**src/rtl/atm_pkg.sv**
```systemverilog
// Shared types for the cash dispenser: denomination codes, note values,
// response codes and FSM state encoding.
package atm_pkg;

    localparam int PLAN_W = 6;

    typedef enum logic [1:0] {
        DENOM_10  = 2'd0,
        DENOM_50  = 2'd1,
        DENOM_100 = 2'd2,
        DENOM_200 = 2'd3
    } denom_t;

    typedef enum logic [1:0] {
        ST_IDLE,
        ST_PLAN,
        ST_DISPENSE,
        ST_RESP
    } state_t;

    localparam logic [1:0] RSP_OK        = 2'd0;
    localparam logic [1:0] RSP_CANT_MAKE = 2'd1;
    localparam logic [1:0] RSP_TOO_MANY  = 2'd2;

    function automatic logic [15:0] denom_value(input denom_t d);
        case (d)
            DENOM_10:  return 16'd10;
            DENOM_50:  return 16'd50;
            DENOM_100: return 16'd100;
            default:   return 16'd200;
        endcase
    endfunction

    // Highest denomination that still has notes planned; DENOM_10 if none.
    function automatic denom_t top_denom(input logic [3:0][PLAN_W-1:0] p);
        denom_t d;
        d = DENOM_10;
        for (int i = 0; i < 4; i++) begin
            if (p[i] != '0) d = denom_t'(2'(i));
        end
        return d;
    endfunction

endpackage

```
**src/rtl/cash_dispenser_if.sv**
```systemverilog
// Request / note-feeder / response handshake bundle of the cash dispenser.
interface cash_dispenser_if;
    logic        req_valid;
    logic [15:0] req_amount;
    logic        req_ready;
    logic        note_valid;
    logic [1:0]  note_denom;
    logic        note_ready;
    logic        rsp_valid;
    logic [1:0]  rsp_code;

    modport master (
        output req_valid, req_amount, note_ready,
        input  req_ready, note_valid, note_denom, rsp_valid, rsp_code
    );

    modport slave (
        input  req_valid, req_amount, note_ready,
        output req_ready, note_valid, note_denom, rsp_valid, rsp_code
    );
endinterface

```
**src/rtl/cash_dispenser_note_planner.sv**
```systemverilog
// Combinational greedy pick: largest denomination that fits the remaining
// amount and still has stock beyond what is already planned.
module note_planner
    import atm_pkg::*;
#(
    parameter int STOCK_W = 10
) (
    input  logic [15:0]              rem,
    input  logic [3:0][PLAN_W-1:0]   plan,
    input  logic [3:0][STOCK_W-1:0]  stock,
    output logic                     found,
    output denom_t                   denom
);

    always_comb begin
        found = 1'b0;
        denom = DENOM_10;
        for (int i = 3; i >= 0; i--) begin
            if (!found && rem >= denom_value(denom_t'(2'(i))) &&
                32'(plan[i]) < 32'(stock[i])) begin
                found = 1'b1;
                denom = denom_t'(2'(i));
            end
        end
    end

endmodule

```
**src/rtl/cash_dispenser.sv**
```systemverilog
// Cash dispenser: plans a greedy note breakdown, then feeds notes one by one.
// Optional cassette refill port enabled by defining CASH_REFILL_EN.
//
// state       | meaning
// ST_IDLE     | ready for a withdrawal request (and refills)
// ST_PLAN     | one greedy planning step per cycle
// ST_DISPENSE | offering planned notes, highest denomination first
// ST_RESP     | one-cycle completion pulse with response code
module cash_dispenser
    import atm_pkg::*;
#(
    parameter int STOCK_W        = 10,
    parameter int STOCK_INIT_10  = 20,
    parameter int STOCK_INIT_50  = 10,
    parameter int STOCK_INIT_100 = 10,
    parameter int STOCK_INIT_200 = 10,
    parameter int MAX_NOTES      = 40
) (
    input  logic                clk,
    input  logic                rst,
`ifdef CASH_REFILL_EN
    input  logic                refill_valid,
    input  logic [1:0]          refill_denom,
    input  logic [STOCK_W-1:0]  refill_count,
`endif
    cash_dispenser_if.slave     bus,
    output logic [STOCK_W-1:0]  stock_10,
    output logic [STOCK_W-1:0]  stock_50,
    output logic [STOCK_W-1:0]  stock_100,
    output logic [STOCK_W-1:0]  stock_200
);

    state_t                     state;
    logic [15:0]                rem;
    logic [3:0][PLAN_W-1:0]     plan;
    logic [3:0][PLAN_W-1:0]     plan_after;
    logic [3:0][STOCK_W-1:0]    stock;
    logic [PLAN_W-1:0]          plan_total;
    logic                       req_ready_q;
    logic                       note_valid_q;
    logic [1:0]                 note_denom_q;
    logic                       rsp_valid_q;
    logic [1:0]                 rsp_code_q;
    logic                       pick_found;
    denom_t                     pick_denom;

    logic                       refill_go;
    logic [1:0]                 refill_den;
    logic [STOCK_W-1:0]         refill_cnt;
    logic [STOCK_W:0]           refill_sum;
    logic [STOCK_W-1:0]         refill_sat;

`ifdef CASH_REFILL_EN
    assign refill_go  = refill_valid;
    assign refill_den = refill_denom;
    assign refill_cnt = refill_count;
`else
    assign refill_go  = 1'b0;
    assign refill_den = 2'd0;
    assign refill_cnt = '0;
`endif

    assign refill_sum = {1'b0, stock[refill_den]} + {1'b0, refill_cnt};
    assign refill_sat = refill_sum[STOCK_W] ? '1 : refill_sum[STOCK_W-1:0];

    assign plan_total = plan[0] + plan[1] + plan[2] + plan[3];

    // Plan as it will look after the currently offered note is taken.
    always_comb begin
        plan_after = plan;
        plan_after[note_denom_q] = plan[note_denom_q] - PLAN_W'(1);
    end

    note_planner #(.STOCK_W(STOCK_W)) u_planner (
        .rem   (rem),
        .plan  (plan),
        .stock (stock),
        .found (pick_found),
        .denom (pick_denom)
    );

    always_ff @(posedge clk or negedge rst) begin
        if (!rst) begin
            state        <= ST_IDLE;
            rem          <= '0;
            plan         <= '0;
            stock[0]     <= STOCK_W'(STOCK_INIT_10);
            stock[1]     <= STOCK_W'(STOCK_INIT_50);
            stock[2]     <= STOCK_W'(STOCK_INIT_100);
            stock[3]     <= STOCK_W'(STOCK_INIT_200);
            req_ready_q  <= 1'b1;
            note_valid_q <= 1'b0;
            note_denom_q <= 2'd0;
            rsp_valid_q  <= 1'b0;
            rsp_code_q   <= RSP_OK;
        end else begin
            case (state)
                ST_IDLE: begin
                    if (bus.req_valid) begin
                        rem         <= bus.req_amount;
                        plan        <= '0;
                        req_ready_q <= 1'b0;
                        state       <= ST_PLAN;
                    end
                    if (refill_go) stock[refill_den] <= refill_sat;
                end
                ST_PLAN: begin
                    if (pick_found && int'(plan_total) < MAX_NOTES) begin
                        rem              <= rem - denom_value(pick_denom);
                        plan[pick_denom] <= plan[pick_denom] + PLAN_W'(1);
                    end else if (rem == '0 && plan_total == '0) begin
                        rsp_valid_q <= 1'b1;
                        rsp_code_q  <= RSP_OK;
                        state       <= ST_RESP;
                    end else if (rem == '0) begin
                        note_valid_q <= 1'b1;
                        note_denom_q <= top_denom(plan);
                        state        <= ST_DISPENSE;
                    end else if (int'(plan_total) == MAX_NOTES) begin
                        rsp_valid_q <= 1'b1;
                        rsp_code_q  <= RSP_TOO_MANY;
                        state       <= ST_RESP;
                    end else begin
                        rsp_valid_q <= 1'b1;
                        rsp_code_q  <= RSP_CANT_MAKE;
                        state       <= ST_RESP;
                    end
                end
                ST_DISPENSE: begin
                    if (bus.note_ready) begin
                        plan[note_denom_q]  <= plan_after[note_denom_q];
                        stock[note_denom_q] <= stock[note_denom_q] - STOCK_W'(1);
                        if (plan_after != '0) begin
                            note_denom_q <= top_denom(plan_after);
                        end else begin
                            note_valid_q <= 1'b0;
                            rsp_valid_q  <= 1'b1;
                            rsp_code_q   <= RSP_OK;
                            state        <= ST_RESP;
                        end
                    end
                end
                ST_RESP: begin
                    rsp_valid_q <= 1'b0;
                    req_ready_q <= 1'b1;
                    state       <= ST_IDLE;
                end
                default: state <= ST_IDLE;
            endcase
        end
    end

    assign bus.req_ready  = req_ready_q;
    assign bus.note_valid = note_valid_q;
    assign bus.note_denom = note_denom_q;
    assign bus.rsp_valid  = rsp_valid_q;
    assign bus.rsp_code   = rsp_code_q;

    assign stock_10  = stock[0];
    assign stock_50  = stock[1];
    assign stock_100 = stock[2];
    assign stock_200 = stock[3];

endmodule

```
**src/flat_wrapper.sv**
```systemverilog
// flat-port wrapper written by rule: the top's interface ports become plain ports
module cash_dispenser_flat import atm_pkg::*;
#(
    parameter int STOCK_W        = 10,
    parameter int STOCK_INIT_10  = 20,
    parameter int STOCK_INIT_50  = 10,
    parameter int STOCK_INIT_100 = 10,
    parameter int STOCK_INIT_200 = 10,
    parameter int MAX_NOTES      = 40
)
  (clk, rst, stock_10, stock_50, stock_100, stock_200, bus_req_valid, bus_req_amount, bus_note_ready, bus_req_ready, bus_note_valid, bus_note_denom, bus_rsp_valid, bus_rsp_code);
  cash_dispenser_if bus_i ();
  input  logic clk;
  input  logic rst;
  output logic [STOCK_W-1:0] stock_10;
  output logic [STOCK_W-1:0] stock_50;
  output logic [STOCK_W-1:0] stock_100;
  output logic [STOCK_W-1:0] stock_200;
  input wire logic [$bits(bus_i.req_valid)-1:0] bus_req_valid;
  input wire logic [$bits(bus_i.req_amount)-1:0] bus_req_amount;
  input wire logic [$bits(bus_i.note_ready)-1:0] bus_note_ready;
  output wire logic [$bits(bus_i.req_ready)-1:0] bus_req_ready;
  output wire logic [$bits(bus_i.note_valid)-1:0] bus_note_valid;
  output wire logic [$bits(bus_i.note_denom)-1:0] bus_note_denom;
  output wire logic [$bits(bus_i.rsp_valid)-1:0] bus_rsp_valid;
  output wire logic [$bits(bus_i.rsp_code)-1:0] bus_rsp_code;
  assign bus_i.req_valid = bus_req_valid;
  assign bus_i.req_amount = bus_req_amount;
  assign bus_i.note_ready = bus_note_ready;
  assign bus_req_ready = bus_i.req_ready;
  assign bus_note_valid = bus_i.note_valid;
  assign bus_note_denom = bus_i.note_denom;
  assign bus_rsp_valid = bus_i.rsp_valid;
  assign bus_rsp_code = bus_i.rsp_code;
  cash_dispenser #(.STOCK_W(STOCK_W), .STOCK_INIT_10(STOCK_INIT_10), .STOCK_INIT_50(STOCK_INIT_50), .STOCK_INIT_100(STOCK_INIT_100), .STOCK_INIT_200(STOCK_INIT_200), .MAX_NOTES(MAX_NOTES)) u_core (.clk(clk), .rst(rst), .bus(bus_i), .stock_10(stock_10), .stock_50(stock_50), .stock_100(stock_100), .stock_200(stock_200));
endmodule
```
**config.mk**
```make
export PLATFORM = ihp-sg13g2
export DESIGN_NAME = cash_dispenser_flat
export DESIGN_NICKNAME = d
export VERILOG_FILES = /design/src/rtl/atm_pkg.sv /design/src/rtl/cash_dispenser_if.sv /design/src/rtl/cash_dispenser_note_planner.sv /design/src/rtl/cash_dispenser.sv /design/src/flat_wrapper.sv
export SDC_FILE = /design/constraint.sdc
export NUM_CORES = 1
export LEC_CHECK = 0
export BUFFER_PORTS_ARGS = -buffer_cell sg13g2_buf_2
export CAP_MARGIN = 20
export CELL_PAD_IN_SITES_DETAIL_PLACEMENT = 1
export CELL_PAD_IN_SITES_GLOBAL_PLACEMENT = 2
export CORE_MARGIN = 20
export CORE_UTILIZATION = 27
export DETAILED_ROUTE_END_ITERATION = 16
export GPL_ROUTABILITY_DRIVEN = 0
export PLACE_DENSITY = 0.7
export SYNTH_ARGS = -nofsm -noshare
export SYNTH_HDL_FRONTEND = slang
export SYNTH_SLANG_ARGS = --single-unit
export TNS_END_PERCENT = 20
```
**constraint.sdc**
```tcl
create_clock -name clk -period 3.5 [get_ports clk]
set_input_delay 0.35 -clock clk [delete_from_list [all_inputs] [get_ports clk]]
set_output_delay 0.35 -clock clk [all_outputs]
set_load 0.02 [all_outputs]
```
**ihp-sg13g2_excerpts/config.mk**
```make
# Some lines of ihp-sg13g2/config.mk
# A value set with ?= is a default, which the design's own settings replace.
export DONT_USE_CELLS += \
sg13g2_lgcp_1 \
sg13g2_sighold \
sg13g2_slgcp_1 \
sg13g2_dfrbp_2
export MIN_ROUTING_LAYER    ?= Metal2
export MAX_ROUTING_LAYER    ?= Metal5
```
**ihp-sg13g2_excerpts/tech.lef**
```lef
# Some lines of ihp-sg13g2/lef/sg13g2_tech.lef
LAYER Metal2
  TYPE ROUTING ;
  DIRECTION VERTICAL ;
  PITCH 0.48 ;
  WIDTH 0.20 ;
END Metal2
LAYER Metal3
  TYPE ROUTING ;
  DIRECTION HORIZONTAL ;
  PITCH 0.42 ;
  WIDTH 0.20 ;
END Metal3
LAYER Metal4
  TYPE ROUTING ;
  DIRECTION VERTICAL ;
  PITCH 0.48 ;
  WIDTH 0.20 ;
END Metal4
LAYER Metal5
  TYPE ROUTING ;
  DIRECTION HORIZONTAL ;
  PITCH 0.42 ;
  WIDTH 0.20 ;
END Metal5
# Some lines of ihp-sg13g2/lef/sg13g2_stdcell.lef
SITE CoreSite
  CLASS CORE ;
  SIZE 0.48 BY 3.78 ;
END CoreSite
```
**ihp-sg13g2_excerpts/setRC.tcl**
```tcl
# Some lines of ihp-sg13g2/setRC.tcl
# kohm/um and pF/um, for estimates until the routed wires are extracted.
set_layer_rc -layer Metal2 -resistance 2.53519E-03 -capacitance 1.69121E-04
set_layer_rc -layer Metal3 -resistance 1.54329E-03 -capacitance 1.82832E-04
set_layer_rc -layer Metal4 -resistance 6.31424E-04 -capacitance 1.66454E-04
set_layer_rc -layer Metal5 -resistance 6.84051E-04 -capacitance 8.57431E-05
set_wire_rc -signal -resistance 2.07259E-03 -capacitance 1.73072E-04
set_wire_rc -clock -resistance 2.48603E-03 -capacitance 1.44812E-04
```
**ihp-sg13g2_excerpts/cells.lib**
```liberty
/* An excerpt, not the whole library; the values are those that the flow read. Cells: for some kinds
   of gate, the type with the most total area after synthesis of the first run. It also covers part
   of the worst setup path after synthesis of the first run. Some of that path's arcs have their
   delay table, with only the index points near the path's slews and loads. Where several tables fit
   an arc's edges, the slowest sets its delay; tables that set no delay on this path are left out.
   The other tables are samples, cut to their first index points. Everything else is left out. */
/* ihp-sg13g2/lib/sg13g2_stdcell_typ_1p20V_25C.lib */
library (sg13g2_stdcell_typ_1p20V_25C) {
  delay_model : table_lookup;
  capacitive_load_unit (1,pf);
  leakage_power_unit : "1pW";
  time_unit : "1ns";
  voltage_unit : "1V";
  nom_temperature : 25;
  nom_voltage : 1.2;
  operating_conditions (sg13g2_stdcell_typ_1p20V_25C) {
    process : 1;
    temperature : 25;
    voltage : 1.2;
  }
  power_lut_template (POWER_7x7ds1) {
    variable_1 : input_transition_time;
    variable_2 : total_output_net_capacitance;
  }
  lu_table_template (TIMING_DELAY_7x7ds1) {
    variable_1 : input_net_transition;
    variable_2 : total_output_net_capacitance;
  }
  power_lut_template (passive_POWER_7x1ds1) {
    variable_1 : input_transition_time;
  }
  cell (sg13g2_a221oi_1) {
    area : 14.5152;
    pin (Y) {
      direction : "output";
      function : "!((A1*A2)+(B1*B2)+C1)";
      timing () {
        related_pin : "A2";
        timing_sense : negative_unate;
        timing_type : combinational;
        when : "(A1 * !B1 * !B2 * !C1)";
        cell_fall (TIMING_DELAY_7x7ds1) {
          index_1 ("0.0966, 0.174, 0.3294");
          index_2 ("0.001, 0.0234");
          values ( \
            "0.0883934, 0.192661", \
            "0.112074, 0.226075", \
            "0.147756, 0.282244" \
          );
        }
      }
    }
    pin (A1) {
      direction : "input";
      capacitance : 0.00296655;
    }
    pin (A2) {
      direction : "input";
      capacitance : 0.00300247;
    }
    pin (B1) {
      direction : "input";
      capacitance : 0.00292453;
    }
    pin (B2) {
      direction : "input";
      capacitance : 0.00302059;
    }
    pin (C1) {
      direction : "input";
      capacitance : 0.0028559;
    }
  }
  cell (sg13g2_and4_2) {
    area : 16.3296;
    pin (X) {
      direction : "output";
      function : "(A*B*C*D)";
      timing () {
        related_pin : "B";
        timing_sense : positive_unate;
        timing_type : combinational;
        cell_fall (TIMING_DELAY_7x7ds1) {
          index_1 ("0.0186, 0.0966");
          index_2 ("0.001, 0.0468");
          values ( \
            "0.081198, 0.147573", \
            "0.121714, 0.188887" \
          );
        }
      }
    }
    pin (A) {
      direction : "input";
      capacitance : 0.00237367;
    }
    pin (B) {
      direction : "input";
      capacitance : 0.00249258;
    }
    pin (C) {
      direction : "input";
      capacitance : 0.00249039;
    }
    pin (D) {
      direction : "input";
      capacitance : 0.0024971;
    }
  }
  cell (sg13g2_buf_8) {
    area : 23.5872;
    pin (X) {
      direction : "output";
      function : "A";
      timing () {
        related_pin : "A";
        timing_sense : positive_unate;
        timing_type : combinational;
        cell_fall (TIMING_DELAY_7x7ds1) {
          index_1 ("0.0186, 0.0966");
          index_2 ("0.001, 0.1872");
          values ( \
            "0.0630408, 0.128584", \
            "0.100198, 0.166951" \
          );
        }
      }
    }
    pin (A) {
      direction : "input";
      capacitance : 0.00856578;
    }
  }
  cell (sg13g2_dfrbpq_1) {
    area : 48.9888;
    cell_leakage_power : 510.516;
    pin (Q) {
      direction : "output";
      function : "IQ";
    }
    pin (CLK) {
      direction : "input";
      capacitance : 0.00276968;
      internal_power () {
        rise_power (passive_POWER_7x1ds1) {
          index_1 ("0.0186, 0.0966, 0.174");
          values ( \
            "0.0110468, 0.0106605, 0.0106869" \
          );
        }
      }
    }
    pin (D) {
      direction : "input";
      capacitance : 0.00141962;
    }
    pin (RESET_B) {
      direction : "input";
      capacitance : 0.00508666;
    }
    ff (IQ,IQN) {
      clear : "RESET_B'";
      clocked_on : "CLK";
      next_state : "D";
    }
  }
  cell (sg13g2_nand3_1) {
    area : 9.072;
    pin (Y) {
      direction : "output";
      function : "!(A*B*C)";
      timing () {
        related_pin : "B";
        timing_sense : negative_unate;
        timing_type : combinational;
        cell_fall (TIMING_DELAY_7x7ds1) {
          index_1 ("0.0966, 0.174");
          index_2 ("0.001, 0.0234");
          values ( \
            "0.0793009, 0.223065", \
            "0.0964369, 0.254611" \
          );
        }
      }
    }
    pin (A) {
      direction : "input";
      capacitance : 0.00287977;
    }
    pin (B) {
      direction : "input";
      capacitance : 0.00300949;
    }
    pin (C) {
      direction : "input";
      capacitance : 0.00297917;
    }
  }
  cell (sg13g2_nor2_1) {
    area : 7.2576;
    cell_leakage_power : 82.9235;
    pin (Y) {
      direction : "output";
      function : "!(A+B)";
    }
    pin (A) {
      direction : "input";
      capacitance : 0.00304068;
    }
    pin (B) {
      direction : "input";
      capacitance : 0.00291906;
    }
  }
  cell (sg13g2_nor4_2) {
    area : 21.7728;
    pin (Y) {
      direction : "output";
      function : "!(A+B+C+D)";
      timing () {
        related_pin : "B";
        timing_sense : negative_unate;
        timing_type : combinational;
        cell_rise (TIMING_DELAY_7x7ds1) {
          index_1 ("0.0186, 0.0966, 0.174");
          index_2 ("0.001, 0.0468");
          values ( \
            "0.106402, 0.381209", \
            "0.131772, 0.407908", \
            "0.148284, 0.429142" \
          );
        }
      }
    }
    pin (A) {
      direction : "input";
      capacitance : 0.00575888;
    }
    pin (B) {
      direction : "input";
      capacitance : 0.00571716;
    }
    pin (C) {
      direction : "input";
      capacitance : 0.00567206;
    }
    pin (D) {
      direction : "input";
      capacitance : 0.00553397;
    }
  }
  cell (sg13g2_o21ai_1) {
    area : 9.072;
    cell_leakage_power : 126.64;
    pin (Y) {
      direction : "output";
      function : "!((A1+A2)*B1)";
      internal_power () {
        related_pin : "B1";
        rise_power (POWER_7x7ds1) {
          index_1 ("0.0186, 0.0966");
          index_2 ("0.001, 0.0234");
          values ( \
            "0.00172614, 0.00224959", \
            "0.00156982, 0.00200902" \
          );
        }
      }
    }
    pin (A1) {
      direction : "input";
      capacitance : 0.00337155;
    }
    pin (A2) {
      direction : "input";
      capacitance : 0.0033406;
    }
    pin (B1) {
      direction : "input";
      capacitance : 0.00320963;
    }
  }
  cell (sg13g2_or2_1) {
    area : 9.072;
    pin (X) {
      direction : "output";
      function : "(A+B)";
      timing () {
        related_pin : "A";
        timing_sense : positive_unate;
        timing_type : combinational;
        cell_rise (TIMING_DELAY_7x7ds1) {
          index_1 ("0.174, 0.3294, 0.6408");
          index_2 ("0.001, 0.0234");
          values ( \
            "0.117497, 0.184864", \
            "0.152188, 0.221451", \
            "0.198737, 0.275622" \
          );
        }
      }
    }
    pin (A) {
      direction : "input";
      capacitance : 0.00246875;
    }
    pin (B) {
      direction : "input";
      capacitance : 0.00229712;
    }
  }
  cell (sg13g2_xor2_1) {
    area : 14.5152;
    pin (X) {
      direction : "output";
      function : "(A^B)";
      timing () {
        related_pin : "B";
        timing_sense : positive_unate;
        timing_type : combinational;
        when : "!A";
        cell_rise (TIMING_DELAY_7x7ds1) {
          index_1 ("0.0966, 0.174, 0.3294");
          index_2 ("0.001, 0.0234");
          values ( \
            "0.106176, 0.236836", \
            "0.127468, 0.258204", \
            "0.158904, 0.289961" \
          );
        }
      }
    }
    pin (A) {
      direction : "input";
      capacitance : 0.00574527;
    }
    pin (B) {
      direction : "input";
      capacitance : 0.00513561;
    }
  }
}
```
; Yosys cells after proc, flatten, opt, wreduce, memory -nomap -nowiden
; Cells that the tools add are included.
[op_classes]
n_div = 0
add_sub_neg = 7
bitwise_logic = 0
eq_ne = 15
multipliers = 0
magnitude_cmp = 13
n_mux = 76
reduce_logical = 39
shifts = 0
[ops]
columns = op, count
row1 = bitwise mux 24 bit, 3
row2 = 2-to-1 mux 24 bit, 3
row3 = one-hot mux 24 bit (3 select lines), 1
row4 = 2-to-1 mux 16 bit, 4
row5 = 2-to-1 mux 2 bit, 24
row6 = bitwise mux 40 bit, 1
row7 = < comparator 6 x 10 -> 1 bit, 4
row8 = binary-select mux 6 bit (select 2 bit), 3
row9 = nonzero test 6 bit, 6
row10 = one-hot mux 16 bit (2 select lines), 1
row11 = 2-to-1 mux 6 bit, 5
row12 = demux 6 bit (select 2 bit), 2
row13 = one-hot mux 8 bit (3 select lines), 1
row14 = nonzero test 24 bit, 1
row15 = binary-select mux 10 bit (select 2 bit), 1
row16 = demux 10 bit (select 2 bit), 1
row17 = 2-to-1 mux 10 bit, 2
row18 = adder 6 bit, 3
row19 = 2-to-1 mux 1 bit, 18
row20 = >= comparator 16 x 4 -> 1 bit (second input constant), 1
row21 = >= comparator 16 x 6 -> 1 bit (second input constant), 1
row22 = >= comparator 16 x 7 -> 1 bit (second input constant), 1
row23 = >= comparator 16 x 8 -> 1 bit (second input constant), 1
row24 = logical NOT 16 bit, 1
row25 = 28 further kinds, 61
[totals]
output_inout_bits = 47
latchBits = 0
reg_bits = 89
input_bits = 20
memories = 0
elab_cells = 165
ramBits = 0
romBits = 0

; Depth between registers and ports, before layout
; Gate-level depths: netlist of the first run.
[depth]
depth_word = 22
depth_mapped = 16
mapped_depth_nobuf = 11

; Modules after synthesis
; From an unflattened synthesis of the first run, not the netlist that was laid out.
[hier_totals]
cells_unflattened = 973
hier_area_um2 = 13295.2
[by_module_without_submodules]
columns = module, instances, seq_area_each_um2, area_each_um2, cells_per_inst
row1 = cash_dispenser, 1, 4360.0, 12317.3, 870
row2 = note_planner, 1, 0.0, 977.8, 103

; Worst setup path before layout of the first run
; OpenSTA, ideal clock, no wires.
[synth_path]
path_type = register to register
startpoint = register u_core.plan[13] (netlist name)
endpoint = register u_core.rem[1]
arrival_time_ns = 1.959
setup_ns = 0.128
path_buffers = 4
setup_slack_ns = 1.414
period_less_slack_ns = 2.086
required_time_ns = 3.372
stages_incl_launch_ff = 16
path_cell_list = dfrbpq_1 -> buf_8 -> or2_1 -> a221oi_1 -> xor2_1 -> a221oi_1 -> buf_4 -> nor3_2 -> nand3_1 -> and4_2 -> nor4_2 -> or2_1 -> buf_8 -> buf_8 -> o21ai_1 -> a22oi_1
[synth_between]
elab_chain_cells = 18
elab_cells_between_ends = 29
classes_between = add/sub: 3 / order compare: 2 / eq/ne: 3 / mux: 11 / reduce/logical: 10
[synth_rtl]
columns = element, line
row1 = from (decl), cash_dispenser.sv:35  ; logic [3:0][PLAN_W-1:0] plan;
row2 = "from (signal, indexed assignment)", cash_dispenser.sv:110  ; plan[pick_denom] <= plan[pick_denom] + PLAN_W'(1);
row3 = "from (signal, indexed assignment)", cash_dispenser.sv:131  ; plan[note_denom_q] <= plan_after[note_denom_q];
row4 = < comparator 6 x 10 -> 1 bit, cash_dispenser_note_planner.sv:20  ; 32'(plan[i]) < 32'(stock[i])) begin
row5 = logical AND 1 bit, cash_dispenser_note_planner.sv:19  ; if (!found && rem >= denom_value(denom_t'(2'(i))) &&
row6 = 2-to-1 mux 1 bit, cash_dispenser_note_planner.sv:19
row7 = logical NOT 1 bit, cash_dispenser_note_planner.sv:19
row8 = logical AND 1 bit (2 in a row), cash_dispenser_note_planner.sv:19
row9 = 2-to-1 mux 1 bit, cash_dispenser_note_planner.sv:19
row10 = logical NOT 1 bit, cash_dispenser_note_planner.sv:19
row11 = logical AND 1 bit (2 in a row), cash_dispenser_note_planner.sv:19
row12 = 2-to-1 mux 2 bit, cash_dispenser_note_planner.sv:19
row13 = == test 2 bit (tied with other cells), atm_pkg.sv:26  ; case (d)
row14 = one-hot mux 8 bit (3 select lines), atm_pkg.sv:26
row15 = 2-to-1 mux 16 bit, cash_dispenser.sv:108  ; if (pick_found && int'(plan_total) < MAX_NOTES) begin
row16 = 2-to-1 mux 16 bit, cash_dispenser.sv:97  ; case (state)
row17 = subtractor 16 bit, cash_dispenser.sv:109  ; rem <= rem - denom_value(pick_denom);
row18 = 2-to-1 mux 16 bit, cash_dispenser.sv:108
row19 = one-hot mux 16 bit (2 select lines), cash_dispenser.sv:97
row20 = to (signal assigned), cash_dispenser.sv:100  ; rem <= bus.req_amount;
row21 = to (signal assigned), cash_dispenser.sv:109
row22 = to (decl), cash_dispenser.sv:34  ; logic [15:0] rem;
; Several ways; a longest one is shown, not always the timed one. The select of a mux whose other input is x is not followed.
; A chain may end at the register's enable or synchronous reset.

; Worst setup path after layout of the first run
[layout_path]
startpoint = register u_core.plan[7] (netlist name)
endpoint = register u_core.plan[13] (netlist name)
[layout_between]
elab_chain_cells = 14
elab_cells_between_ends = 35
classes_between = add/sub: 5 / order compare: 4 / eq/ne: 1 / mux: 18 / reduce/logical: 7
[layout_rtl]
columns = element
row1 = branches (longest 14 deep; another with adder 6 bit)
; Several ways; the timed one is not identified. The select of a mux whose other input is x is not followed.

; Cells and area after synthesis of the first run, for the excerpt's cell types
[synth_cells_by_type]
columns = lib_cell, count, total_area_um2
row1 = dfrbpq_1, 89, 4360.0
row2 = o21ai_1, 116, 1052.4
row3 = nor2_1, 107, 776.6
row4 = a221oi_1, 22, 319.3
row5 = nand3_1, 26, 235.9
row6 = or2_1, 21, 190.5
row7 = xor2_1, 10, 145.2
row8 = buf_8, 6, 141.5
row9 = nor4_2, 1, 21.8
row10 = and4_2, 1, 16.3
row11 = other types (26), 614, 6540.8
row12 = total, 1013, 13800.2

; Slew, load and delay along the worst setup path after synthesis of the first run
; OpenSTA, ideal clock, no wires.
[synth_launch]
path_type = register to register
launch_clock_arrival_ns = 0.0000
[synth_arcs]
columns = lib_cell, pins, edges, input_transition_ns, fanout, load_cap_pF, arc_delay_ns, t_out_ns
row1 = dfrbpq_1, CLK to Q, rise to fall, 0.0000, 2, 0.0116, 0.1712, 0.1712
row2 = buf_8, A to X, fall to fall, 0.0448, 10, 0.0300, 0.0858, 0.2570
row3 = or2_1, B to X, fall to fall, 0.0276, 1, 0.0030, 0.0954, 0.3524
row4 = a221oi_1, B2 to Y, fall to rise, 0.0282, 1, 0.0052, 0.1485, 0.5009
row5 = xor2_1, B to X, rise to rise, 0.1346, 4, 0.0174, 0.2125, 0.7134
row6 = a221oi_1, A2 to Y, rise to fall, 0.1747, 1, 0.0036, 0.1252, 0.8386
row7 = buf_4, A to X, fall to fall, 0.0907, 9, 0.0296, 0.1171, 0.9557
row8 = nor3_2, A to Y, fall to rise, 0.0392, 5, 0.0183, 0.1539, 1.1096
row9 = nand3_1, B to Y, rise to fall, 0.1566, 1, 0.0024, 0.1026, 1.2122
row10 = and4_2, B to X, fall to fall, 0.0645, 2, 0.0088, 0.1164, 1.3286
row11 = nor4_2, B to Y, fall to rise, 0.0328, 6, 0.0178, 0.2118, 1.5404
row12 = or2_1, A to X, rise to rise, 0.2117, 1, 0.0087, 0.1493, 1.6897
row13 = buf_8, A to X, rise to rise, 0.0510, 7, 0.0274, 0.0820, 1.7716
row14 = buf_8, A to X, rise to rise, 0.0285, 10, 0.0319, 0.0728, 1.8444
row15 = o21ai_1, B1 to Y, rise to fall, 0.0297, 1, 0.0029, 0.0418, 1.8862
row16 = a22oi_1, B1 to Y, fall to rise, 0.0514, 1, 0.0014, 0.0723, 1.9585
[synth_path_end]
arrival_time_ns = 1.9585
required_time_ns = 3.3722
setup_slack_ns = 1.4136

==> metrics.md, run 1 <==
| Metric | Value |
|---|---|
| Clock Skews | `around 0.0035 ns` |
| Antenna diodes | `0` |
| CP max FO | `8` |
| Leakage | `roughly 2200 nW` |
| Mapped Nets | `1033` |
| CTS tree | `built` |
| Failing checks | `max-fanout violations` |
| Die W | `~270 um` |
| Vias | `~7600` |
| Synth top area share | `31.6%` |
| Post-synthesis cell area | `between 10000 and 15000 um2` |
| Cell count after synthesis | `just over 1000` |
| CP peak stage delay | `0.39 ns` |
| Final setup vio count | `0` |
| Critical Path RT | `roughly 3.7 ns` |
| # Post-CTS Setup Buffers | `0` |
| Max-slew violations | `0` |
| Htree depth | `4` |
| Num tapcells | `0` |
| First-pass GRT wire length | `58700 um` |
| Clock tree buffer depth | `2` |
| Final worst-path cycle share | `91.3%` |
| Fin Setup TNS | `0 ns` |
| FF-to-FF Start | `u_core.plan[7]$_DFFE_PN0P_` |
| Worst vdd ir | `between 4 and 5 mV` |
| Critical R2R Capture | `u_core.plan[13]$_DFFE_PN0P_` |
| Fillcell total | `about 3700` |
| # DRC | `0` |
| Top cells by area, synth | `dfrbpq_1, o21ai_1, nor2_1, a21oi_1, mux4_1` |
| Avg WL per Cell | `roughly 35 um` |
| Die Y | `around 270 um` |
| Setup WS post-layout | `between 0.3 and 0.4 ns` |
| Endpoint class of the critical path | `register` |
| ANT nets after route | `0` |
| CTS Buf Count | `17` |
| XOR/XNOR share of the synthesized area | `about 4.7%` |
| Fmax | `approximately 0.31 GHz` |
| Final hold vios | `0` |
| Combinational family with the most area after synthesis | `simple AND/OR/NAND/NOR gates` |
| Largest net degree at the start of global routing | `17` |
| Tmin final | `3.20 ns` |
| Post-placement setup slack | `a little under 0.4 ns` |
| DP Wirelength | `around 31000 um` |
| Share of layout cells above drive strength 1 | `8.45%` |
| Mux cell area share after synthesis | `7.95%` |
| Overall Global Routing Usage | `7.33%` |
| Reg2Reg Depth | `15` |
| Starting DRT DRC Count | `around 470` |
| Number of cells on the worst hold path | `3` |
| Boundary Pins | `67` |
| Hold path start | `bus_req_amount[7]` |
| Post-synthesis sequential area ratio | `a little under a third` |
| Worst skew pair latency | `roughly 0.3 ns` |
| Dominant cell type by area after synthesis | `dfrbpq_1` |
| Wirelength, routed | `about 40000 um` |
| Yosys reg bits | `approximately 90` |
| Yosys cell types | `36` |
| Grt ovf | `0` |
| DRT Pass-1 Iters | `5` |
| Post-CTS Hold Fix Bufs | `0` |
| Core area | `roughly 50000 um2` |
| Status | `complete, but fails checks` |
| Area fraction in compound gates after synthesis | `a little over a fifth` |
| Initial antenna violation count | `0` |
| Slew at the pin closest to its max-slew limit | `0.526 ns` |
| Starting Density | `a little over a quarter` |
| Reg-to-reg setup timing slack | `slightly above 0.3 ns` |
| Final Net Count | `1115` |
| Max Cap Viol | `0` |
| WP data arrival | `around 3.4 ns` |
| Worst slew margin | `between 70% and 80%` |
| Die ar. | `70800 um2` |
| Synth Flop Type | `dfrbpq_1` |
| Vias in the first global route | `about 8000` |
| Most instantiated cells after synthesis | `o21ai_1, nor2_1, dfrbpq_1` |
| Metal2 wire length | `around 21000 um` |
| Routed wl Metal4 | `around 1100 um` |
| CTS sink cnt | `slightly below 90` |
| Hold Path Sink | `u_core.rem[7]$_DFFE_PN0P_` |
| WL Metal3 | `16500 um` |
| Root buf cell | `buf_8` |
| Cells along the critical path | `buf_1 -> o21ai_1 -> a221oi_1 -> xor2_1 -> a221oi_1 -> buf_1 -> nor4_1 -> nor4_1 -> a21oi_1 -> nor4_2 -> nor2_1 -> buf_4 -> buf_1 -> o21ai_1 -> o21ai_1` |
| Startpoint types | `register` |
| Post-Syn Area per Cell | `between 10 and 15 um2` |
| Unrepaired setup endpoints after global routing | `false` |
| Warnings from Yosys | `1` |
| Pwr/cell area | `between 400 and 500 nW/um2` |
| Max-fanout violation count | `1` |
| Cell with the most instances after synthesis | `o21ai_1` |
| Critical Setup Path Class | `reg -> reg` |
| Num rows | `59` |
| Slowest-stage cell, CP | `nor4_2` |
| Via/cell ratio | `slightly below 7` |
| IO Port Bufs | `66` |
| Simple logic cell fraction of the synthesized area | `25.2%` |
| Final instance area | `between 10000 and 15000 um2` |
| CTS resizes | `0` |
| Min-Delay Path Class | `in -> reg` |
| P&R area growth vs syn | `8.12%` |
| Reg clk slew, reported paths | `around 0.03 ns` |
| Cell area after placement | `roughly 14000 um2` |
cells by family after synthesis:
family          count (synthesis)
compound gates                293
xor+xnor                       45
flops                          89
simple gates                  394
mux                            44
buf+inv                       148
worst max-delay path, delay by kind of cell (launching register included):
family,cells,cell delay [ns]
AOI/OAI and AO/OA,6,0.96
xor gates and xnor gates,1,0.22
buffers and inverters,4,0.68
DFF,1,0.24
and+or+nand+nor,4,0.98
how the worst max path moves through the flow:
stage	from	end	slack [ns]	cells past startpoint
floorplan	u_core.plan[13]$_DFFE_PN0P_	u_core.rem[1]$_DFFE_PN0P_	1.41	15
global placement	u_core.plan[7]$_DFFE_PN0P_	u_core.plan[0]$_DFFE_PN0P_	0.51	15
detailed placement	u_core.plan[7]$_DFFE_PN0P_	u_core.plan[13]$_DFFE_PN0P_	0.39	15
CTS	u_core.plan[7]$_DFFE_PN0P_	u_core.plan[7]$_DFFE_PN0P_	0.36	15
global route	u_core.plan[7]$_DFFE_PN0P_	u_core.plan[20]$_DFFE_PN0P_	0.05	15
finish	u_core.plan[7]$_DFFE_PN0P_	u_core.plan[13]$_DFFE_PN0P_	0.30	15
stage by stage:
step                cells  hold WS, ns  power [mW]  utilization (%)
global route         1100        0.223        6.59             29.7
CTS                  1100        0.209        6.20             29.7
floorplan            1013        0.271        4.31                -
detailed placement   1076        0.300        5.14             28.1
global placement     1076        0.300        5.10             28.1
finish               1100        0.235        6.17             29.7
report_power, final:
group | switching, mW | total (mW) | internal, mW
registers | 0.272 | 2.12 | 1.85
logic | 1.84 | 3.01 | 1.17
clock network | 0.347 | 1.04 | 0.691
flip-flops by register name, indices dropped and copies added, names as in the netlist, 10 cells and up:
| name | count |
|---|---|
| u_core.rem | 16 |
| u_core.stock_10 | 10 |
| u_core.stock_50 | 10 |
| u_core.stock_200 | 10 |
| u_core.stock_100 | 10 |
| u_core.plan | 24 |
cell type report:
cell class,instances,area (um2),area share (%)
Timing Repair Buffer,164,1320,8.84
Multi-Input combinational cell,776,8200,55.0
Clock inverter,7,38.1,0.255
Inverter,47,256,1.71
Clock buffer,17,749,5.02
Sequential cell,89,4360,29.2
cell usage in the layout (no fill, tap or decap), types with 5 or more instances in the layout:
master and count:
o21ai_1 116, nor2_1 107, buf_1 96, dfrbpq_1 89, nand2_1 77, a21oi_1 76
buf_2 67, inv_1 54, a22oi_1 51, xnor2_1 35, mux2_1 29, nand2b_1 27
a21o_1 27, nand3_1 26, and2_1 24, a221oi_1 22, nor2b_1 22, or2_1 21
nor3_1 21, nor4_1 21, buf_16 16, mux4_1 15, nand4_1 12, xor2_1 10
and3_1 9, and4_1 7, nand3b_1 5
metal layers:
| metal | vias up | share of wire, % | GRT usage, % |
|---|---|---|---|
| Metal1 | 3816 | - | - |
| Metal2 | 3692 | 55 | 19.1 |
| Metal3 | 139 | 42 | 10.9 |
| Metal4 | 2 | 2.9 | 0.203 |
| Metal5 | - | 0.018 | 0 |
Power figures use the tool's default switching activity.
==> run 2: changes to the inputs <==
ABC_CLOCK_PERIOD_IN_PS = 3500   (was default)
CELL_PAD_IN_SITES_GLOBAL_PLACEMENT = 1   (was 2)
PLACE_DENSITY = 0.61   (was 0.7)
==> metrics.md, run 2 (synthesis gave the netlist of run 1 again) <==
| Metric | Value |
|---|---|
| Status | `complete, but fails checks` |
| Failing checks | `max-fanout violations` |
| Fmax | `0.338 GHz` |
| FF-to-FF Start | `u_core.plan[13]$_DFFE_PN0P_` |
| Wirelength, routed | `38400 um` |
| Num rows | `59` |
| Final Non-Filler Cells | `1100` |
| Grt ovf | `0` |
| Worst skew pair latency | `around 0.30 ns` |
| Final worst-path cycle share | `a little over four fifths` |
| ANT nets after route | `0` |
| Vias | `between 7000 and 8000` |
| Die Y | `about 270 um` |
| Worst vdd ir | `about 7.7 mV` |
| Clock Skews | `0.00518 ns` |
| Starting DRT DRC Count | `between 400 and 500` |
| Final setup vio count | `0` |
| Share of layout cells above drive strength 1 | `8.36%` |
| Endpoint class of the critical path | `register` |
| Max Cap Viol | `0` |
| Biggest register | `u_core.plan` |
| Starting Density | `27.4%` |
| # DRC | `0` |
| Worst setup path start | `u_core.plan[13]$_DFFE_PN0P_` |
| IO Port Bufs | `66` |
| Boundary Pins | `67` |
| Overall Global Routing Usage | `under 10%` |
| P&R area growth vs syn | `8.07%` |
| Clock tree buffer depth | `2` |
| Placed Cells | `1076` |
| Root buf cell | `buf_8` |
| Cell area after placement | `between 10000 and 15000 um2` |
| Die ar. | `70800 um2` |
| Initial antenna violation count | `0` |
| Slowest-stage cell, CP | `nor4_2` |
| Final hold vios | `0` |
| Final Net Count | `approximately 1100` |
| CP max FO | `8` |
| Reg clk slew, reported paths | `0.03 ns` |
| CTS resizes | `0` |
| Die W | `about 270 um` |
| Fin util | `29.6%` |
| Top cell by count, worst path | `buf_1` |
| DP Wirelength | `between 30000 and 40000 um` |
| Tmin final | `about 3.0 ns` |
| DRT Pass-1 Iters | `4` |
| Cells along the critical path | `buf_1 -> xnor2_1 -> xnor2_1 -> mux2_1 -> a221oi_1 -> buf_1 -> nor4_1 -> nor4_1 -> a21oi_1 -> nor4_2 -> nor2_1 -> buf_1 -> buf_1 -> o21ai_1 -> o21ai_1` |
| Fillcell total | `between 3000 and 4000` |
| CTS tree | `built` |
| Pwr/cell area | `about 410 nW/um2` |
| Power Total | `between 6 and 7 mW` |
| Final worst hold slack | `0.235 ns` |
| CTS sink cnt | `between 80 and 90` |
| Critical Path RT | `~3.7 ns` |
| WP data arrival | `roughly 3.1 ns` |
| Largest net degree at the start of global routing | `17` |
| Htree depth | `4` |
| Unrepaired setup endpoints after global routing | `false` |
| Slew at the pin closest to its max-slew limit | `0.676 ns` |
| Leakage | `approximately 2200 nW` |
| Most frequent cells in the layout | `o21ai_1, nor2_1, buf_1, dfrbpq_1, nand2_1` |
| Vias in the first global route | `between 8000 and 9000` |
| Core area | `between 50000 and 60000 um2` |
| CP peak stage delay | `around 0.34 ns` |
| Critical Setup Path Class | `reg -> reg` |
| # Post-CTS Setup Buffers | `0` |
| First-pass GRT wire length | `58600 um` |
| Post-CTS Hold Fix Bufs | `0` |
| Max-slew violations | `0` |
| Setup WS post-layout | `about 0.54 ns` |
| Post-placement setup slack | `just over 0.5 ns` |
| Largest registers | `u_core.plan x24, u_core.rem x16` |
| Fin Setup TNS | `0 ns` |
| Via/cell ratio | `6.98` |
| Startpoint types | `register` |
| Max reg flops | `24` |
| Worst slew margin | `between 70% and 80%` |
| CTS Buf Count | `17` |
| Commonest non-fill, non-tap cell in the layout | `o21ai_1` |
| Antenna diodes | `0` |
| Hold path start | `bus_req_amount[7]` |
| Num tapcells | `0` |
| Max-fanout violation count | `1` |
| Avg WL per Cell | `~35 um` |
| Min-Delay Path Class | `in -> reg` |
| Final instance area | `14900 um2` |
run 2: routing by layer:
metal	global-route usage, %	vias to the layer above	wire length [um]
Metal4	0.190	4	1140
Metal1	-	3823	-
Metal3	11.1	148	16300
Metal5	0	-	46
Metal2	18.5	3706	20900
run 2: critical path, delay by kind of cell, from the launching register on:
family,cells,cell delay (ns)
and+or+nand+nor,4,0.86
muxes,1,0.21
DFF,1,0.21
buffers and inverters,4,0.69
xor gates and xnor gates,2,0.40
AOI/OAI and AO/OA,4,0.47
run 2: path summary, 6_finish.rpt:
check	end	slack, ns	cells past startpoint
max reg2reg	u_core.plan[7]$_DFFE_PN0P_	0.54	15
max	u_core.plan[7]$_DFFE_PN0P_	0.54	15
min	u_core.rem[7]$_DFFE_PN0P_	0.23	3
min in group asynchronous	u_core.stock_10[9]$_DFFE_PN0P_	0.43	2
max in group asynchronous	u_core.plan[16]$_DFFE_PN0P_	2.47	4
min reg2reg	u_core.bus.note_valid$_DFFE_PN0P_	0.31	1
run 2: power by group:
| part | internal, mW | total (mW) | switching [mW] |
|---|---|---|---|
| clock network | 0.691 | 1.03 | 0.338 |
| logic | 1.17 | 3.02 | 1.85 |
| registers | 1.85 | 2.12 | 0.272 |
| total | 3.71 | 6.17 | 2.46 |
run 2: layout make-up:
class                      instances  area, um2  area share [%]
inverter                          47        256            1.72
clock buffer                      17        749            5.02
multi-input combinational        776       8200            55.0
clock inverter                     7       38.1           0.255
timing repair buffer             164       1310            8.79
sequential                        89       4360            29.2
==> run 3: changes to the inputs <==
ABC_CLOCK_PERIOD_IN_PS = 3000   (was 3500)
clock period = 3 ns   (was 3.5 ns; I/O delays follow)
==> metrics.md, run 3 (synthesis gave the netlist of run 1 again) <==
| Metric | Value |
|---|---|
| Status | `complete, but fails checks` |
| Failing checks | `max-fanout violations` |
| Die ar. | `between 70000 and 80000 um2` |
| Min-Delay Path Class | `in -> reg` |
| Routed wl Metal4 | `between 1000 and 1500 um` |
| Top cell by count, worst path | `a221oi_1` |
| Hold path start | `bus_req_amount[7]` |
| Fin Setup TNS | `0 ns` |
| Initial antenna violation count | `0` |
| Vias | `7850` |
| Unrepaired setup endpoints after global routing | `false` |
| Metal2 wire length | `roughly 21000 um` |
| Cells along the critical path | `buf_1 -> inv_1 -> a221oi_1 -> or3_1 -> a221oi_1 -> a221oi_1 -> a221oi_1 -> and4_1 -> nand3_1 -> xnor2_1 -> a22oi_1 -> o21ai_1` |
| Worst setup path start | `u_core.plan[14]$_DFFE_PN0P_` |
| Avg WL per Cell | `34.7 um` |
| Overall Global Routing Usage | `~7.3%` |
| Critical Setup Path Class | `reg -> reg` |
| DRT Pass-1 Iters | `4` |
| Leakage | `approximately 2200 nW` |
| Num tapcells | `0` |
| Largest net degree at the start of global routing | `17` |
| Clock network power share | `16.6%` |
| Reg clk slew, reported paths | `0.03 ns` |
| # DRC | `0` |
| Biggest register | `u_core.plan` |
| P&R area growth vs syn | `9.37%` |
| Commonest non-fill, non-tap cell in the layout | `o21ai_1` |
| Reg2Reg Depth | `12` |
| Max reg flops | `24` |
| First-pass GRT wire length | `between 50000 and 60000 um` |
| CTS sink cnt | `89` |
| Worst skew pair latency | `0.30 ns` |
| Die W | `approximately 270 um` |
| Core area | `around 50000 um2` |
| CTS resizes | `0` |
| Root buf cell | `buf_8` |
| IO Port Bufs | `between 60 and 70` |
| Num rows | `59` |
| FF-to-FF Start | `u_core.plan[14]$_DFFE_PN0P_` |
| Largest registers | `u_core.plan x24, u_core.rem x16` |
| Max-fanout violation count | `1` |
| Int Pwr | `about 4.4 mW` |
| Die Y | `approximately 270 um` |
| Final instance area | `15100 um2` |
| Number of cells on the worst hold path | `3` |
| Final Net Count | `1138` |
| Share of layout cells above drive strength 1 | `between 8 and 9%` |
| Htree depth | `4` |
| WP data arrival | `a little under 3 ns` |
| Slew at the pin closest to its max-slew limit | `approximately 0.45 ns` |
| Tmin final | `between 2 and 3 ns` |
| Max Cap Viol | `0` |
| Startpoint types | `register` |
| CTS Buf Count | `17` |
| Power share of the combinational group | `49.1%` |
| Clock tree buffer depth | `2` |
| Worst vdd ir | `5.59 mV` |
| Max layer used | `Metal4` |
| Slowest-stage cell, CP | `a221oi_1` |
| Switching power | `approximately 2.9 mW` |
| WL Metal3 | `16600 um` |
| Starting Density | `27.4%` |
| Starting DRT DRC Count | `493` |
| Fin util | `between 30% and 40%` |
| Boundary Pins | `67` |
| Cell area after placement | `between 10000 and 15000 um2` |
| Final worst-path cycle share | `between 90% and 100%` |
| Pwr/cell area | `around 480 nW/um2` |
| Vias in the first global route | `8074` |
| ANT nets after route | `0` |
| Fmax | `0.362 GHz` |
| Antenna diodes | `0` |
| Wirelength, routed | `38900 um` |
| CP peak stage delay | `between 0.3 and 0.4 ns` |
| Critical Path RT | `3.16 ns` |
| Power Total | `7.23 mW` |
| DP Wirelength | `about 31000 um` |
| Final hold vios | `0` |
| Max-slew violations | `0` |
| Endpoint class of the critical path | `register` |
| CP max FO | `7` |
| CTS tree | `built` |
| Via/cell ratio | `roughly 7` |
| Final setup vio count | `0` |
| Switching Fraction | `between 30% and 40%` |
| Register share of total power | `approximately 34%` |
| Grt ovf | `0` |
| Clock Skews | `0.00408 ns` |
| Worst slew margin | `roughly 82%` |
| Most frequent cells in the layout | `o21ai_1, buf_1, nor2_1, dfrbpq_1, nand2_1` |
## run 3: changes by cell type in the layout (fill, tap and decap cells not counted)
cell	before	now
buf_1	97	113
buf_2	67	74
## run 3: final cells by class
class	count	area (um2)
Multi-Input combinational cell	776	8200
Clock buffer	17	749
Sequential cell	89	4360
Clock inverter	7	38.1
Inverter	47	256
Fill cell	3755	35200
Timing Repair Buffer	187	1490
## run 3: metrics by stage
step / instances / setup WS (ns) / hold WS [ns]
floorplan: 1013 / 0.914 / 0.271
global route: 1123 / 0.0237 / 0.161
finish: 1123 / 0.238 / 0.173
global placement: 1098 / 0.380 / 0.287
detailed placement: 1098 / 0.318 / 0.304
CTS: 1122 / 0.280 / 0.160
## run 3: worst paths after layout
kind                                                   to  slack, ns
min in group asynchronous  u_core.stock_50[8]$_DFFE_PN0P_       0.23
hold reg to reg                u_core.rem[13]$_DFFE_PN0P_       0.31
max in group asynchronous      u_core.rem[14]$_DFFE_PN0P_       2.06
setup reg to reg              u_core.plan[17]$_DFFE_PN0P_       0.24
setup / recovery              u_core.plan[17]$_DFFE_PN0P_       0.24
hold / removal                  u_core.rem[7]$_DFFE_PN0P_       0.17
## run 3: repair_timing
action                     in CTS  in global routing
setup buffers                   0                  1
setup endpoints to repair       0                  2
hold buffers                    0                  0
## run 3: power groups by stage
stage	clock, mW	combinational, mW	sequential [mW]
2_1_floorplan	0	2.63	2.40
3_3_place_gp	0	3.48	2.49
3_5_place_dp	0	3.52	2.50
4_1_cts	1.22	3.54	2.49
5_1_grt	1.26	3.93	2.53
6_report	1.20	3.55	2.48
## run 3: critical path, delay by kind of cell, from the launching register on
kind / cells / cell delay [ns]
buffers and inverters: 2 / 0.29
and+or+nand+nor: 3 / 0.73
xor gates and xnor gates: 1 / 0.19
AOI/OAI and AO/OA: 6 / 1.17
DFF: 1 / 0.23
## run 3: metal layers
layer / up-vias / track usage [%]
Metal3: 167 / 11.0
Metal4: 0 / 0.00614
Metal5: - / 0
Metal2: 3824 / 19.1
Metal1: 3859 / -
